### src/rtl/pixel_scan_ctrl.sv
// Frame scan sequencer: raster-walks pixels into the ray pipeline, pairs returning hits with
// a latency-matched valid shift register and emits one framebuffer write per pixel.
// Optional hit counter output enabled by defining PIXEL_SCAN_STATS_EN.
module pixel_scan_ctrl #(
  parameter int unsigned H_RES    = 800,
  parameter int unsigned V_RES    = 600,
  parameter int unsigned PIPE_LAT = 12,
  parameter int unsigned ADDR_W   = 19
) (
  input  logic              sysclk,
  input  logic              rst,
  input  logic              start,
  input  logic              stall,
  output logic [9:0]        pixel_x,
  output logic [9:0]        pixel_y,
  output logic              pixel_valid,
  input  logic              hit_in,
  output logic              wr_en,
  output logic [ADDR_W-1:0] wr_addr,
  output logic              wr_data,
  output logic              busy,
`ifdef PIXEL_SCAN_STATS_EN
  output logic [ADDR_W-1:0] hit_count,
`endif
  output logic              frame_done
);

  localparam int unsigned XY_W = 10;

  typedef enum logic [1:0] {
    S_IDLE,
    S_SCAN,
    S_DRAIN,
    S_DONE
  } state_t;

  state_t              state_q, state_d;
  logic [PIPE_LAT-1:0] vld_sr_q;
  logic [ADDR_W-1:0]   wr_cnt_q, wr_cnt_d;
  logic [XY_W-1:0]     x_d, y_d;
  logic [ADDR_W-1:0]   wr_addr_d;
  logic                valid_d, wr_en_d, wr_data_d, busy_d, done_d;
  logic                tail, wr_fire, last_pix, line_end;

  assign tail     = vld_sr_q[PIPE_LAT-1];
  assign wr_fire  = tail & ~stall;
  assign line_end = (pixel_x == XY_W'(H_RES - 1));
  assign last_pix = line_end && (pixel_y == XY_W'(V_RES - 1));

  // Next-state, scan counters and writeback
  always_comb begin
    state_d   = state_q;
    x_d       = pixel_x;
    y_d       = pixel_y;
    valid_d   = pixel_valid;
    wr_cnt_d  = wr_cnt_q;
    wr_addr_d = wr_addr;
    wr_data_d = wr_data;
    wr_en_d   = wr_fire;

    case (state_q)
      S_IDLE: begin
        valid_d = 1'b0;
        if (start) begin
          state_d  = S_SCAN;
          x_d      = '0;
          y_d      = '0;
          valid_d  = 1'b1;
          wr_cnt_d = '0;
        end
      end
      S_SCAN: begin
        if (!stall) begin
          if (last_pix) begin
            valid_d = 1'b0;
            state_d = S_DRAIN;
          end else if (line_end) begin
            x_d = '0;
            y_d = pixel_y + XY_W'(1);
          end else begin
            x_d = pixel_x + XY_W'(1);
          end
        end
      end
      S_DRAIN: begin
        // Shift register empties in the same cycle the final write is presented
        if (!stall && (vld_sr_q == '0)) state_d = S_DONE;
      end
      S_DONE: begin
        valid_d = 1'b0;
        state_d = S_IDLE;
      end
      default: state_d = S_IDLE;
    endcase

    if (wr_fire) begin
      wr_addr_d = wr_cnt_q;
      wr_data_d = hit_in;
      wr_cnt_d  = wr_cnt_q + ADDR_W'(1);
    end

    busy_d = (state_d == S_SCAN) || (state_d == S_DRAIN);
    done_d = (state_d == S_DONE);
  end

  always_ff @(posedge sysclk) begin
    if (rst) begin
      state_q     <= S_IDLE;
      vld_sr_q    <= '0;
      wr_cnt_q    <= '0;
      pixel_x     <= '0;
      pixel_y     <= '0;
      pixel_valid <= 1'b0;
      wr_en       <= 1'b0;
      wr_addr     <= '0;
      wr_data     <= 1'b0;
      busy        <= 1'b0;
      frame_done  <= 1'b0;
    end else begin
      state_q     <= state_d;
      wr_cnt_q    <= wr_cnt_d;
      pixel_x     <= x_d;
      pixel_y     <= y_d;
      pixel_valid <= valid_d;
      wr_en       <= wr_en_d;
      wr_addr     <= wr_addr_d;
      wr_data     <= wr_data_d;
      busy        <= busy_d;
      frame_done  <= done_d;
      // Valid tracker freezes together with the downstream pipeline
      if (!stall) begin
        vld_sr_q[0] <= pixel_valid;
        for (int i = 1; i < int'(PIPE_LAT); i++) vld_sr_q[i] <= vld_sr_q[i-1];
      end
    end
  end

`ifdef PIXEL_SCAN_STATS_EN
  always_ff @(posedge sysclk) begin
    if (rst) begin
      hit_count <= '0;
    end else if ((state_q == S_IDLE) && start) begin
      hit_count <= '0;
    end else if (wr_fire && hit_in) begin
      hit_count <= hit_count + ADDR_W'(1);
    end
  end
`endif

endmodule

### config.mk
export PLATFORM = ihp-sg13g2
export DESIGN_NAME = pixel_scan_ctrl
export DESIGN_NICKNAME = d
export VERILOG_FILES = /design/src/rtl/pixel_scan_ctrl.sv
export SDC_FILE = /design/constraint.sdc
export NUM_CORES = 1
export LEC_CHECK = 0
export BUFFER_PORTS_ARGS = -buffer_cell sg13g2_buf_2
export CAP_MARGIN = 20
export CORE_AREA = 20 20 126 155
export DETAILED_ROUTE_END_ITERATION = 10
export DIE_AREA = 0 0 146 175
export PLACE_DENSITY = 0.76
export RECOVER_POWER = 100
export SYNTH_ARGS = -nofsm -noshare
export SYNTH_HDL_FRONTEND = slang
export SYNTH_SLANG_ARGS = --single-unit
### constraint.sdc
create_clock -name sysclk -period 1.3 [get_ports sysclk]
set_clock_uncertainty 0.05 [all_clocks]
set_input_delay 0.13 -clock sysclk [delete_from_list [all_inputs] [get_ports sysclk]]
set_output_delay 0.13 -clock sysclk [all_outputs]
set_load 0.03 [all_outputs]
==> results.md, run 1 <==
* Die W at 146 µm
* P&R area growth vs syn at 26.3%
* # DRC at 0
* Boundary Pins at 49
* Setup violators final at 2
* Port bufs at 48
* Commonest non-fill, non-tap cell in the layout: buf_1
* H-tree levels at 4
* Final nets at 656
* Die ar. at 25600 µm²
* RSZ-0062 raised after global routing: yes
* Pwr Total at 4.91 mW
* WS Path Type: flop to flop
* GPL Wtd Cong at 0.509
* Slowest CP cell: dfrbpq_1
* Hold Vio Cnt, Final at 0
* DRT iter0 DRCs at 196
* Worst slew pin tran at 0.256 ns
* Critical path's top delay family: simple AND/OR/NAND/NOR gates
* Largest net degree at the start of global routing at 17
* Final Cell Area at 9000 µm²
* PnR worst setup slack at -0.0128 ns
* Die Height at 175 µm
* Clk sinks at 77
* Core area at 14000 µm²
* Metal2 WL at 7.99 mm
* Yosys reg bits at 77
* Vias per cell at 5.49
* Sequential area share after synthesis at 52.9%
* Ratio of cells with drive above 1 in the final layout at 7.52%
* Vias at 3580
* Initial Utilization at 51.1%
* Remaining Overflow, GRT at 0
* Synthesized instance count at 439
* CP peak stage delay at 0.22 ns
* Final ANT Viol Nets at 0
* Metal4 WL at 397 µm
* Slew HR at 89.8%
* Vias in the first global route at 3556
* TritonRoute pass-1 iters at 4
* Diode count at 0
* Top cell by count, worst path: or4_1
* Synth cell types at 34
* CTS Buf Count at 17
* WL Metal3 at 5.15 mm
* Wire length per cell at 20.8 µm
* Max-fanout violation count at 1
* Worst setup EP type: flop
* Clock-pin slew on the worst setup and hold paths at 0.03 ns
* DP HPWL at 10.5 mm
* Minimum clock period after layout at 1.31 ns
* Maximum clock path buffer count at 2
* CP Buf/Inv Count at 2
* Most frequent cells in the layout: 121 x buf_1, 83 x nand2_1, 77 x tiehi
* Status: finished with violations
* Worst Path Required at 1.45 ns
* Synth warnings at 1
* CP startpoint kind: flop
* CP Max Fanout at 8
* Root Buffer: buf_4
* Worst-Skew Late Latency at 0.33 ns
* Syn Area/Cell at 16.2 µm²
* Critical Path, Cell by Cell: nor2b_1 -> nand4_1 -> buf_1 -> or4_1 -> buf_4 -> or4_1 -> o21ai_1
* Period utilization at 101%
* Row count at 35
* Area after DPL at 8440 µm²
* WP data arrival at 1.46 ns
* Slew Viols, Final at 0
* Final WL at 13.5 mm
* P_leak at 342 nW
* Hold WC Path Type: primary input to flop
* Initial antenna violation count at 0
* CTS tree: done
* Mapped Area at 7130 µm²
* PwrDens at 545 nW/µm²
* N_taps at 0
* First-pass GRT wire length at 21.7 mm
* Failing checks: fanout limit, setup timing
* Overall Global Routing Usage at 7.34%
* Peak VDD IR at 11.2 mV
* Max Cap Viol at 0
* F_max at 762 MHz
* Filler cells at 760
-- final timing paths --
kind,to,slack (ns),from,cells past startpoint
hold / removal,pixel_valid,0.13,start,4
setup / recovery,pixel_y[4],-0.01,pixel_x[7],7
setup reg to reg,pixel_y[4],-0.01,pixel_x[7],7
hold reg to reg,wr_addr[8],0.24,wr_addr[8],2
-- layout make-up --
type / count / area [µm²] / share of cell area [%]
inverters: 15 / 81.6 / 0.907
flip-flops and latches: 77 / 3780 / 41.9
clock inverters: 3 / 16.3 / 0.181
tie cells: 77 / 559 / 6.21
multi-input cells: 325 / 3120 / 34.6
clock buffers: 17 / 392 / 4.35
repair buffers: 138 / 1060 / 11.8
-- cell usage after synthesis --
| library cell | number | area share [%] |
|---|---|---|
| buf_2 | 3 | 0.38 |
| mux2_1 | 12 | 3.1 |
| or2_1 | 2 | 0.25 |
| a21oi_1 | 62 | 7.9 |
| buf_1 | 14 | 1.4 |
| a22oi_1 | 5 | 0.76 |
| or2_2 | 1 | 0.15 |
| or4_1 | 3 | 0.61 |
| dfrbpq_1 | 77 | 53 |
| and3_1 | 5 | 0.89 |
| nor3_1 | 16 | 2.0 |
| a221oi_1 | 2 | 0.41 |
| tiehi | 1 | 0.10 |
| o21ai_1 | 24 | 3.1 |
| or3_1 | 8 | 1.4 |
| nor2b_1 | 3 | 0.38 |
| nor2_2 | 1 | 0.15 |
| nand4_1 | 11 | 1.7 |
| and2_1 | 9 | 1.1 |
| nor2b_2 | 1 | 0.18 |
| buf_4 | 4 | 0.81 |
| nor4_1 | 5 | 0.76 |
| nand2b_1 | 7 | 0.89 |
| nand2_1 | 84 | 8.5 |
| nor3_2 | 2 | 0.46 |
| xnor2_1 | 2 | 0.41 |
| a21o_1 | 4 | 0.71 |
| nor2_1 | 32 | 3.3 |
| and4_1 | 3 | 0.61 |
| nand3b_1 | 5 | 0.89 |
| nor4_2 | 3 | 0.92 |
| a21oi_2 | 1 | 0.20 |
| inv_1 | 15 | 1.1 |
| nand3_1 | 12 | 1.5 |
-- sequential cells by signal, indices dropped and copies added, names as in the netlist --
signal / cells
busy: 1
wr_cnt_q: 19
state_q: 2
pixel_y: 10
wr_en: 1
vld_sr_q: 12
pixel_valid: 1
frame_done: 1
wr_data: 1
pixel_x: 10
wr_addr: 19
-- report_power, final --
part / total [mW] / switching, mW / internal, mW
clock network: 1.53 / 0.592 / 0.933
logic: 0.158 / 0.113 / 0.0453
registers: 3.22 / 0.00502 / 3.22
total: 4.91 / 0.710 / 4.20
-- what timing repair did --
item                                   4_1_cts  5_1_grt
setup buffers                                1       19
setup endpoints to repair                    1       27
gates resized for setup                      0       13
pin swaps                                    1       16
hold buffers                                 2        0
endpoints found under the hold margin        2        0
-- cell families after synthesis --
logic type,synth area share (%)
AOI/OAI and AO/OA,13.0
xor gates and xnor gates,0.407
buffers and inverters,3.77
DFF,52.9
muxes,3.05
other,0.102
and+or+nand+nor,26.8
-- metal layers --
layer   vias to the layer above  GRT usage, %  part of all wire, %
Metal3                       95          10.1                   38
Metal4                        2        0.0181                  2.9
Metal5                        -             0                0.022
Metal2                     1543          20.6                   59
Metal1                     1940             -                    -
-- stage by stage --
stage | setup WS, ns | utilization, % | cells | hold WS (ns) | setup TNS (ns)
floorplan | 0.00676 | - | 515 | 0.186 | 0
finish | -0.0128 | 64.5 | 652 | 0.132 | -0.0225
CTS | 0.0131 | 63.6 | 633 | 0.121 | 0
global route | -0.0791 | 64.5 | 652 | 0.121 | -0.759
global placement | 0.0489 | 60.4 | 610 | 0.235 | 0
detailed placement | -0.00600 | 60.4 | 610 | 0.239 | -0.00600
-- worst reg2reg max path: stages (launching register included) --
cell	delay (ns)
dfrbpq_1	0.22
nor2b_1	0.10
nand4_1	0.20
buf_1	0.12
or4_1	0.18
buf_4	0.10
or4_1	0.17
o21ai_1	0.05
No activity file was read; power rests on OpenSTA's default activity.
==> run 2, diff against run 1 <==
--- a/config.mk
+++ b/config.mk
@@ -5,12 +5,13 @@
 export SDC_FILE = /design/constraint.sdc
 export NUM_CORES = 1
 export LEC_CHECK = 0
+export ABC_AREA = 1
 export BUFFER_PORTS_ARGS = -buffer_cell sg13g2_buf_2
 export CAP_MARGIN = 20
-export CORE_AREA = 20 20 126 155
+export CORE_AREA = 20 20 121 149
 export DETAILED_ROUTE_END_ITERATION = 10
-export DIE_AREA = 0 0 146 175
-export PLACE_DENSITY = 0.76
+export DIE_AREA = 0 0 141 169
+export PLACE_DENSITY = 0.77
 export RECOVER_POWER = 100
 export SYNTH_ARGS = -nofsm -noshare
 export SYNTH_HDL_FRONTEND = slang
==> results.md, run 2 <==
* Synth top area share at 58.2%
* Final core utilization at 69.8%
* Initial antenna violation count at 0
* Commonest non-fill, non-tap cell in the layout: buf_1
* TritonRoute pass-1 iters at 4
* Minimum clock period after layout at 1.53 ns
* Initial Utilization at 51.5%
* Core area at 12600 µm²
* Synth warnings at 1
* Root Buffer: buf_4
* Sequential area share after synthesis at 58.2%
* Diode count at 0
* Final WL at 13.1 mm
* Comb pwr share at 6.4%
* Worst-Skew Late Latency at 0.33 ns
* WS Path Type: flop to flop
* Clk pwr share at 31.6%
* Synth top area cells: dfrbpq_1 58%, nor2_1 6.2%, a21oi_1 6.2%
* Overall Global Routing Usage at 7.31%
* Switch Pwr at 0.898 mW
* Setup TNS at -2.37 ns
* Die W at 141 µm
* Row count at 33
* Port bufs at 48
* Remaining Overflow, GRT at 0
* WP data arrival at 1.69 ns
* Final ANT Viol Nets at 0
* Top flop regs: wr_addr: 19 flops, wr_cnt_q: 19 flops, vld_sr_q: 12 flops
* Vias in the first global route at 3174
* Hold Vio Cnt, Final at 0
* Sequential Area at 3790 µm²
* Slew HR at 90.1%
* PnR worst setup slack at -0.234 ns
* Worst slew pin tran at 0.249 ns
* Multi-input gate area at 2470 µm²
* CTS tree: done
* Int Power at 4.44 mW
* Status: finished with violations
* Post-placement cell count at 590
* RSZ-0062 raised after global routing: yes
* Sequential power share at 62.0%
* DP HPWL at 9.54 mm
* P&R area growth vs syn at 35.5%
* Maximum clock path buffer count at 2
* Worst setup EP type: flop
* Failing checks: fanout limit, setup timing
* Wire length per cell at 20.6 µm
* Synth cell types at 26
* F_max at 652 MHz
* Largest net degree at the start of global routing at 17
* GPL Wtd Cong at 0.503
* Hold slack at 0.0297 ns
* Clk sinks at 77
* Setup violators final at 26
* Ratio of cells with drive above 1 in the final layout at 17.3%
* Vias at 3345
* Synth area leader: dfrbpq_1
* Filler cells at 633
* Die Height at 169 µm
* First-pass GRT wire length at 19.8 mm
* CP startpoint kind: flop
* Mapped Area at 6480 µm²
* Yosys reg bits at 77
* Max Cap Viol at 0
* CTS Buf Count at 17
* Vias per cell at 5.27
* Die ar. at 23800 µm²
* Final nets at 627
* Top-count cell post-synth: dfrbpq_1
* P_leak at 275 nW
* Commonest cells post-synth: 77 x dfrbpq_1, 64 x inv_1, 55 x nor2_1
* Post-Layout Cell Count at 635
* Peak VDD IR at 5.52 mV
* Syn Area/Cell at 15.8 µm²
* Boundary Pins at 49
* Synthesized instance count at 411
* Switching part of the total power at 16.8%
* H-tree levels at 4
* # DRC at 0
* Slew Viols, Final at 0
* Most frequent cells in the layout: 124 x buf_1, 77 x tiehi, 67 x dfrbpq_1
* Worst Path Required at 1.46 ns
* Max-fanout violation count at 1
* Clock-pin slew on the worst setup and hold paths at 0.03 ns
* Hold WC Path Type: primary input to flop
* CP Max Fanout at 2
* PwrDens at 608 nW/µm²
* N_taps at 0
* Top FF cell, synth: dfrbpq_1
* DRT iter0 DRCs at 220
* Period utilization at 118%
[run 2: cell types whose count changed after synthesis, sizes merged, moves of 12 or more]
cell / delta
a21oi: -19
inv: +51
mux2: -12
nand2: -44
nor2: +24
[run 2: power by group through the flow]
stage / combinational [mW] / sequential, mW / clock [mW]
3_5_place_dp: 0.286 / 3.34 / 0
6_report: 0.340 / 3.31 / 1.69
2_1_floorplan: 0.145 / 3.37 / 0
5_1_grt: 0.375 / 3.31 / 1.82
4_1_cts: 0.298 / 3.31 / 1.72
3_3_place_gp: 0.280 / 3.34 / 0
[run 2: metal layers]
layer	vias up	track usage [%]	wire length [µm]
Metal5	-	0	0
Metal4	0	0	407
Metal3	79	9.71	4730
Metal2	1489	20.9	7920
Metal1	1777	-	-
[run 2: kinds of logic (layout without fill, tap and decap cells)]
kind of cell	Yosys count	in the layout	synth area share, %
flops	77	77	58.2
other cells	1	77	0.112
simple gates	162	162	21.1
compound gates	88	88	13.0
xor+xnor	1	1	0.224
buf+inv	82	230	7.39
[run 2: worst paths after layout]
kind                   to  slack (ns)  cells after the start        start
max          wr_cnt_q[18]       -0.23                     11  wr_cnt_q[1]
min            pixel_x[0]        0.03                      4          rst
max reg2reg  wr_cnt_q[18]       -0.23                     11  wr_cnt_q[1]
min reg2reg   wr_addr[18]        0.25                      2  wr_addr[18]
[run 2: area by class of cell]
type	instances	share of cell area, %
clock buffer	29	5.46
clock inverter	3	0.186
inverter	66	4.38
multi-input combinational	251	28.1
sequential	77	43.2
tie	77	6.36
timing repair buffer	132	12.3
[run 2: timing repair]
item,4_1_cts,5_1_grt
setup endpoints to repair,20,47
resized for setup,9,59
setup buffers,4,13
hold buffers,2,0
pin swaps,2,15
endpoints found under the hold margin,2,0
[run 2: worst max-delay path, stage by stage, from the launching register on]
cell and delay, ns:
dfrbpq_1 0.19, nand2_2 0.07, nor3_2 0.10, nand4_1 0.19, nor3_2 0.12, nand4_1 0.15, nor3_2 0.11, nand4_1 0.13
nand2_1 0.08, nand3_1 0.10, nand2_1 0.06, a21oi_1 0.05
[run 2: per-stage QoR]
step,instance area (µm²),setup slack (ns),total power [mW]
floorplan,7100,-0.217,3.52
global placement,7950,-0.130,3.62
detailed placement,7950,-0.209,3.63
CTS,8530,-0.209,5.32
global route,8780,-0.391,5.50
finish,8780,-0.234,5.33
==> run 3, diff against run 2 <==
--- a/config.mk
+++ b/config.mk
@@ -5,13 +5,12 @@
 export SDC_FILE = /design/constraint.sdc
 export NUM_CORES = 1
 export LEC_CHECK = 0
-export ABC_AREA = 1
 export BUFFER_PORTS_ARGS = -buffer_cell sg13g2_buf_2
 export CAP_MARGIN = 20
-export CORE_AREA = 20 20 121 149
+export CORE_AREA = 20 20 147 182
 export DETAILED_ROUTE_END_ITERATION = 10
-export DIE_AREA = 0 0 141 169
-export PLACE_DENSITY = 0.77
+export DIE_AREA = 0 0 167 202
+export MAX_ROUTING_LAYER = Metal4
 export RECOVER_POWER = 100
 export SYNTH_ARGS = -nofsm -noshare
 export SYNTH_HDL_FRONTEND = slang
==> results.md, run 3 (synthesis results as in run 1) <==
* Die Height at 202 µm
* Critical path depth at 8
* Vias in the first global route at 3560
* CP peak stage delay at 0.19 ns
* H-tree levels at 4
* TritonRoute pass-1 iters at 4
* Slew HR at 88.4%
* Vias per cell at 5.57
* Row count at 42
* CTS Buf Count at 17
* Worst-Skew Late Latency at 0.29 ns
* Worst slew pin tran at 0.291 ns
* Maximum clock path buffer count at 2
* Period utilization at 96.8%
* First-pass GRT wire length at 22.6 mm
* Hold WC Path Type: primary input to flop
* Initial Utilization at 35.5%
* Worst R2R End: busy
* Max-fanout violation count at 1
* Peak VDD IR at 9.40 mV
* P&R area growth vs syn at 31.7%
* Switching part of the total power at 14.9%
* PwrDens at 640 nW/µm²
* Die ar. at 33700 µm²
* Area after DPL at 8530 µm²
* WP data arrival at 1.38 ns
* Clk sinks at 77
* Diode count at 0
* Die W at 167 µm
* Worst reg2reg path depth at 8
* Core area at 20100 µm²
* Clock-pin slew on the worst setup and hold paths at 0.03 ns
* CP Buf/Inv Count at 3
* WS Path Type: flop to flop
* Overall Global Routing Usage at 7.95%
* Max Cap Viol at 0
* Slew Viols, Final at 0
* Sequential power share at 53.7%
* Port bufs at 48
* Status: finished with violations
* CP Max Fanout at 4
* CP startpoint kind: flop
* Top flop regs: wr_addr: 19 flops, wr_cnt_q: 19 flops, vld_sr_q: 12 flops
* Vias at 3639
* Root Buffer: buf_8
* Crit path from: pixel_y[9]
* CP endpoint: busy
* Largest net degree at the start of global routing at 17
* Setup violators final at 0
* CTS tree: done
* P_leak at 706 nW
* # DRC at 0
* Critical path's top delay family: simple AND/OR/NAND/NOR gates
* Failing checks: fanout limit
* GPL Wtd Cong at 0.631
* Final nets at 657
* Ratio of cells with drive above 1 in the final layout at 8.12%
* Wire length per cell at 21.3 µm
* Switch Pwr at 0.899 mW
* Final ANT Viol Nets at 0
* RSZ-0062 raised after global routing: yes
* Hold Vio Cnt, Final at 0
* F_max at 795 MHz
* Clk pwr share at 43.6%
* Initial antenna violation count at 0
* Filler cells at 1246
* Minimum clock period after layout at 1.26 ns
* Int Power at 5.11 mW
* Worst Path Required at 1.42 ns
* Hold slack at 0.126 ns
* Boundary Pins at 49
* Final WL at 13.9 mm
* N_taps at 0
* Top cell by count, worst path: buf_1
* FF-to-FF setup slack at 0.04 ns
* Worst setup EP type: flop
* Comb pwr share at 2.7%
* Worst r2r src: pixel_y[9]
* DRT iter0 DRCs at 152
* Slowest CP cell: dfrbpq_2
* DP HPWL at 10.8 mm
* Remaining Overflow, GRT at 0
* Most frequent cells in the layout: 121 x buf_1, 83 x nand2_1, 77 x tiehi
* Final Cell Area at 9390 µm²
* Pwr Total at 6.01 mW
* Commonest non-fill, non-tap cell in the layout: buf_1
* Critical Path, Cell by Cell: nand3b_1 -> buf_1 -> nor4_2 -> buf_2 -> nand4_1 -> buf_1 -> a22oi_1 -> o21ai_1
[run 3: cell count changes in the layout (fill, tap and decap cells not counted), sizes merged, moves of 5 or more]
| cell | before | now |
|---|---|---|
| a221oi | 7 | 2 |
| nor2 | 57 | 33 |
| inv | 69 | 18 |
| mux2 | 0 | 12 |
| o21ai | 35 | 24 |
| and2 | 3 | 9 |
| or3 | 0 | 8 |
| buf | 159 | 154 |
| nand2b | 1 | 7 |
| nand2 | 40 | 84 |
| nor3 | 29 | 18 |
| a21oi | 44 | 63 |
[run 3: how the worst min path moves through the flow]
stage                           from         end  slack [ns]  depth (start not counted)
after floorplan               hit_in     wr_data        0.19                          2
after global placement       wr_data     wr_data        0.24                          2
after detailed placement  wr_addr[7]  wr_addr[7]        0.24                          2
after CTS                      stall  state_q[1]        0.12                          4
after global routing           stall  state_q[1]        0.13                          4
final                          stall  state_q[1]        0.13                          4
[run 3: timing repair]
| item | CTS | global route |
|---|---|---|
| setup buffers | 2 | 9 |
| gates resized for setup | 0 | 13 |
| hold buffers | 2 | 0 |
| endpoints found under the hold margin | 2 | 0 |
| endpoints found under the setup margin | 5 | 22 |
| pin swaps | 2 | 10 |
[run 3: final cells by class]
type / count / area (µm²) / area share (%)
sequential: 77 / 3780 / 40.2
tie: 77 / 559 / 5.95
clock inverter: 3 / 16.3 / 0.174
clock buffer: 17 / 749 / 7.98
timing repair buffer: 139 / 1080 / 11.5
inverter: 15 / 81.6 / 0.869
multi-input combinational: 325 / 3130 / 33.3
[run 3: worst register-to-register path, delay by kind of cell, from the launching register on]
family | cells | stage delay (ns)
AOI/OAI and AO/OA | 2 | 0.15
DFF | 1 | 0.19
and+or+nand+nor | 3 | 0.41
buffers and inverters | 3 | 0.33
[run 3: power by group through the flow]
stage | logic, mW | clock network, mW | registers (mW)
2_1_floorplan | 0.0928 | 0 | 3.26
5_1_grt | 0.185 | 2.76 | 3.23
4_1_cts | 0.154 | 2.67 | 3.23
3_3_place_gp | 0.147 | 0 | 3.25
6_report | 0.162 | 2.62 | 3.23
3_5_place_dp | 0.150 | 0 | 3.26
[run 3: metrics by stage]
stage | setup TNS, ns | cells | util [%] | setup slack [ns]
floorplan | 0 | 515 | - | 0.00676
global placement | 0 | 620 | 42.4 | 0.00733
detailed placement | -0.127 | 620 | 42.4 | -0.0385
CTS | 0 | 644 | 46.5 | 0.0240
global route | -0.0630 | 653 | 46.7 | -0.0504
finish | 0 | 653 | 46.7 | 0.0417
[run 3: per-layer routing]
metal	routed length [µm]	GRT usage [%]	vias up
Metal5	0	-	-
Metal1	-	-	1944
Metal2	8030	15.3	1637
Metal3	5690	8.38	58
Metal4	191	0	0
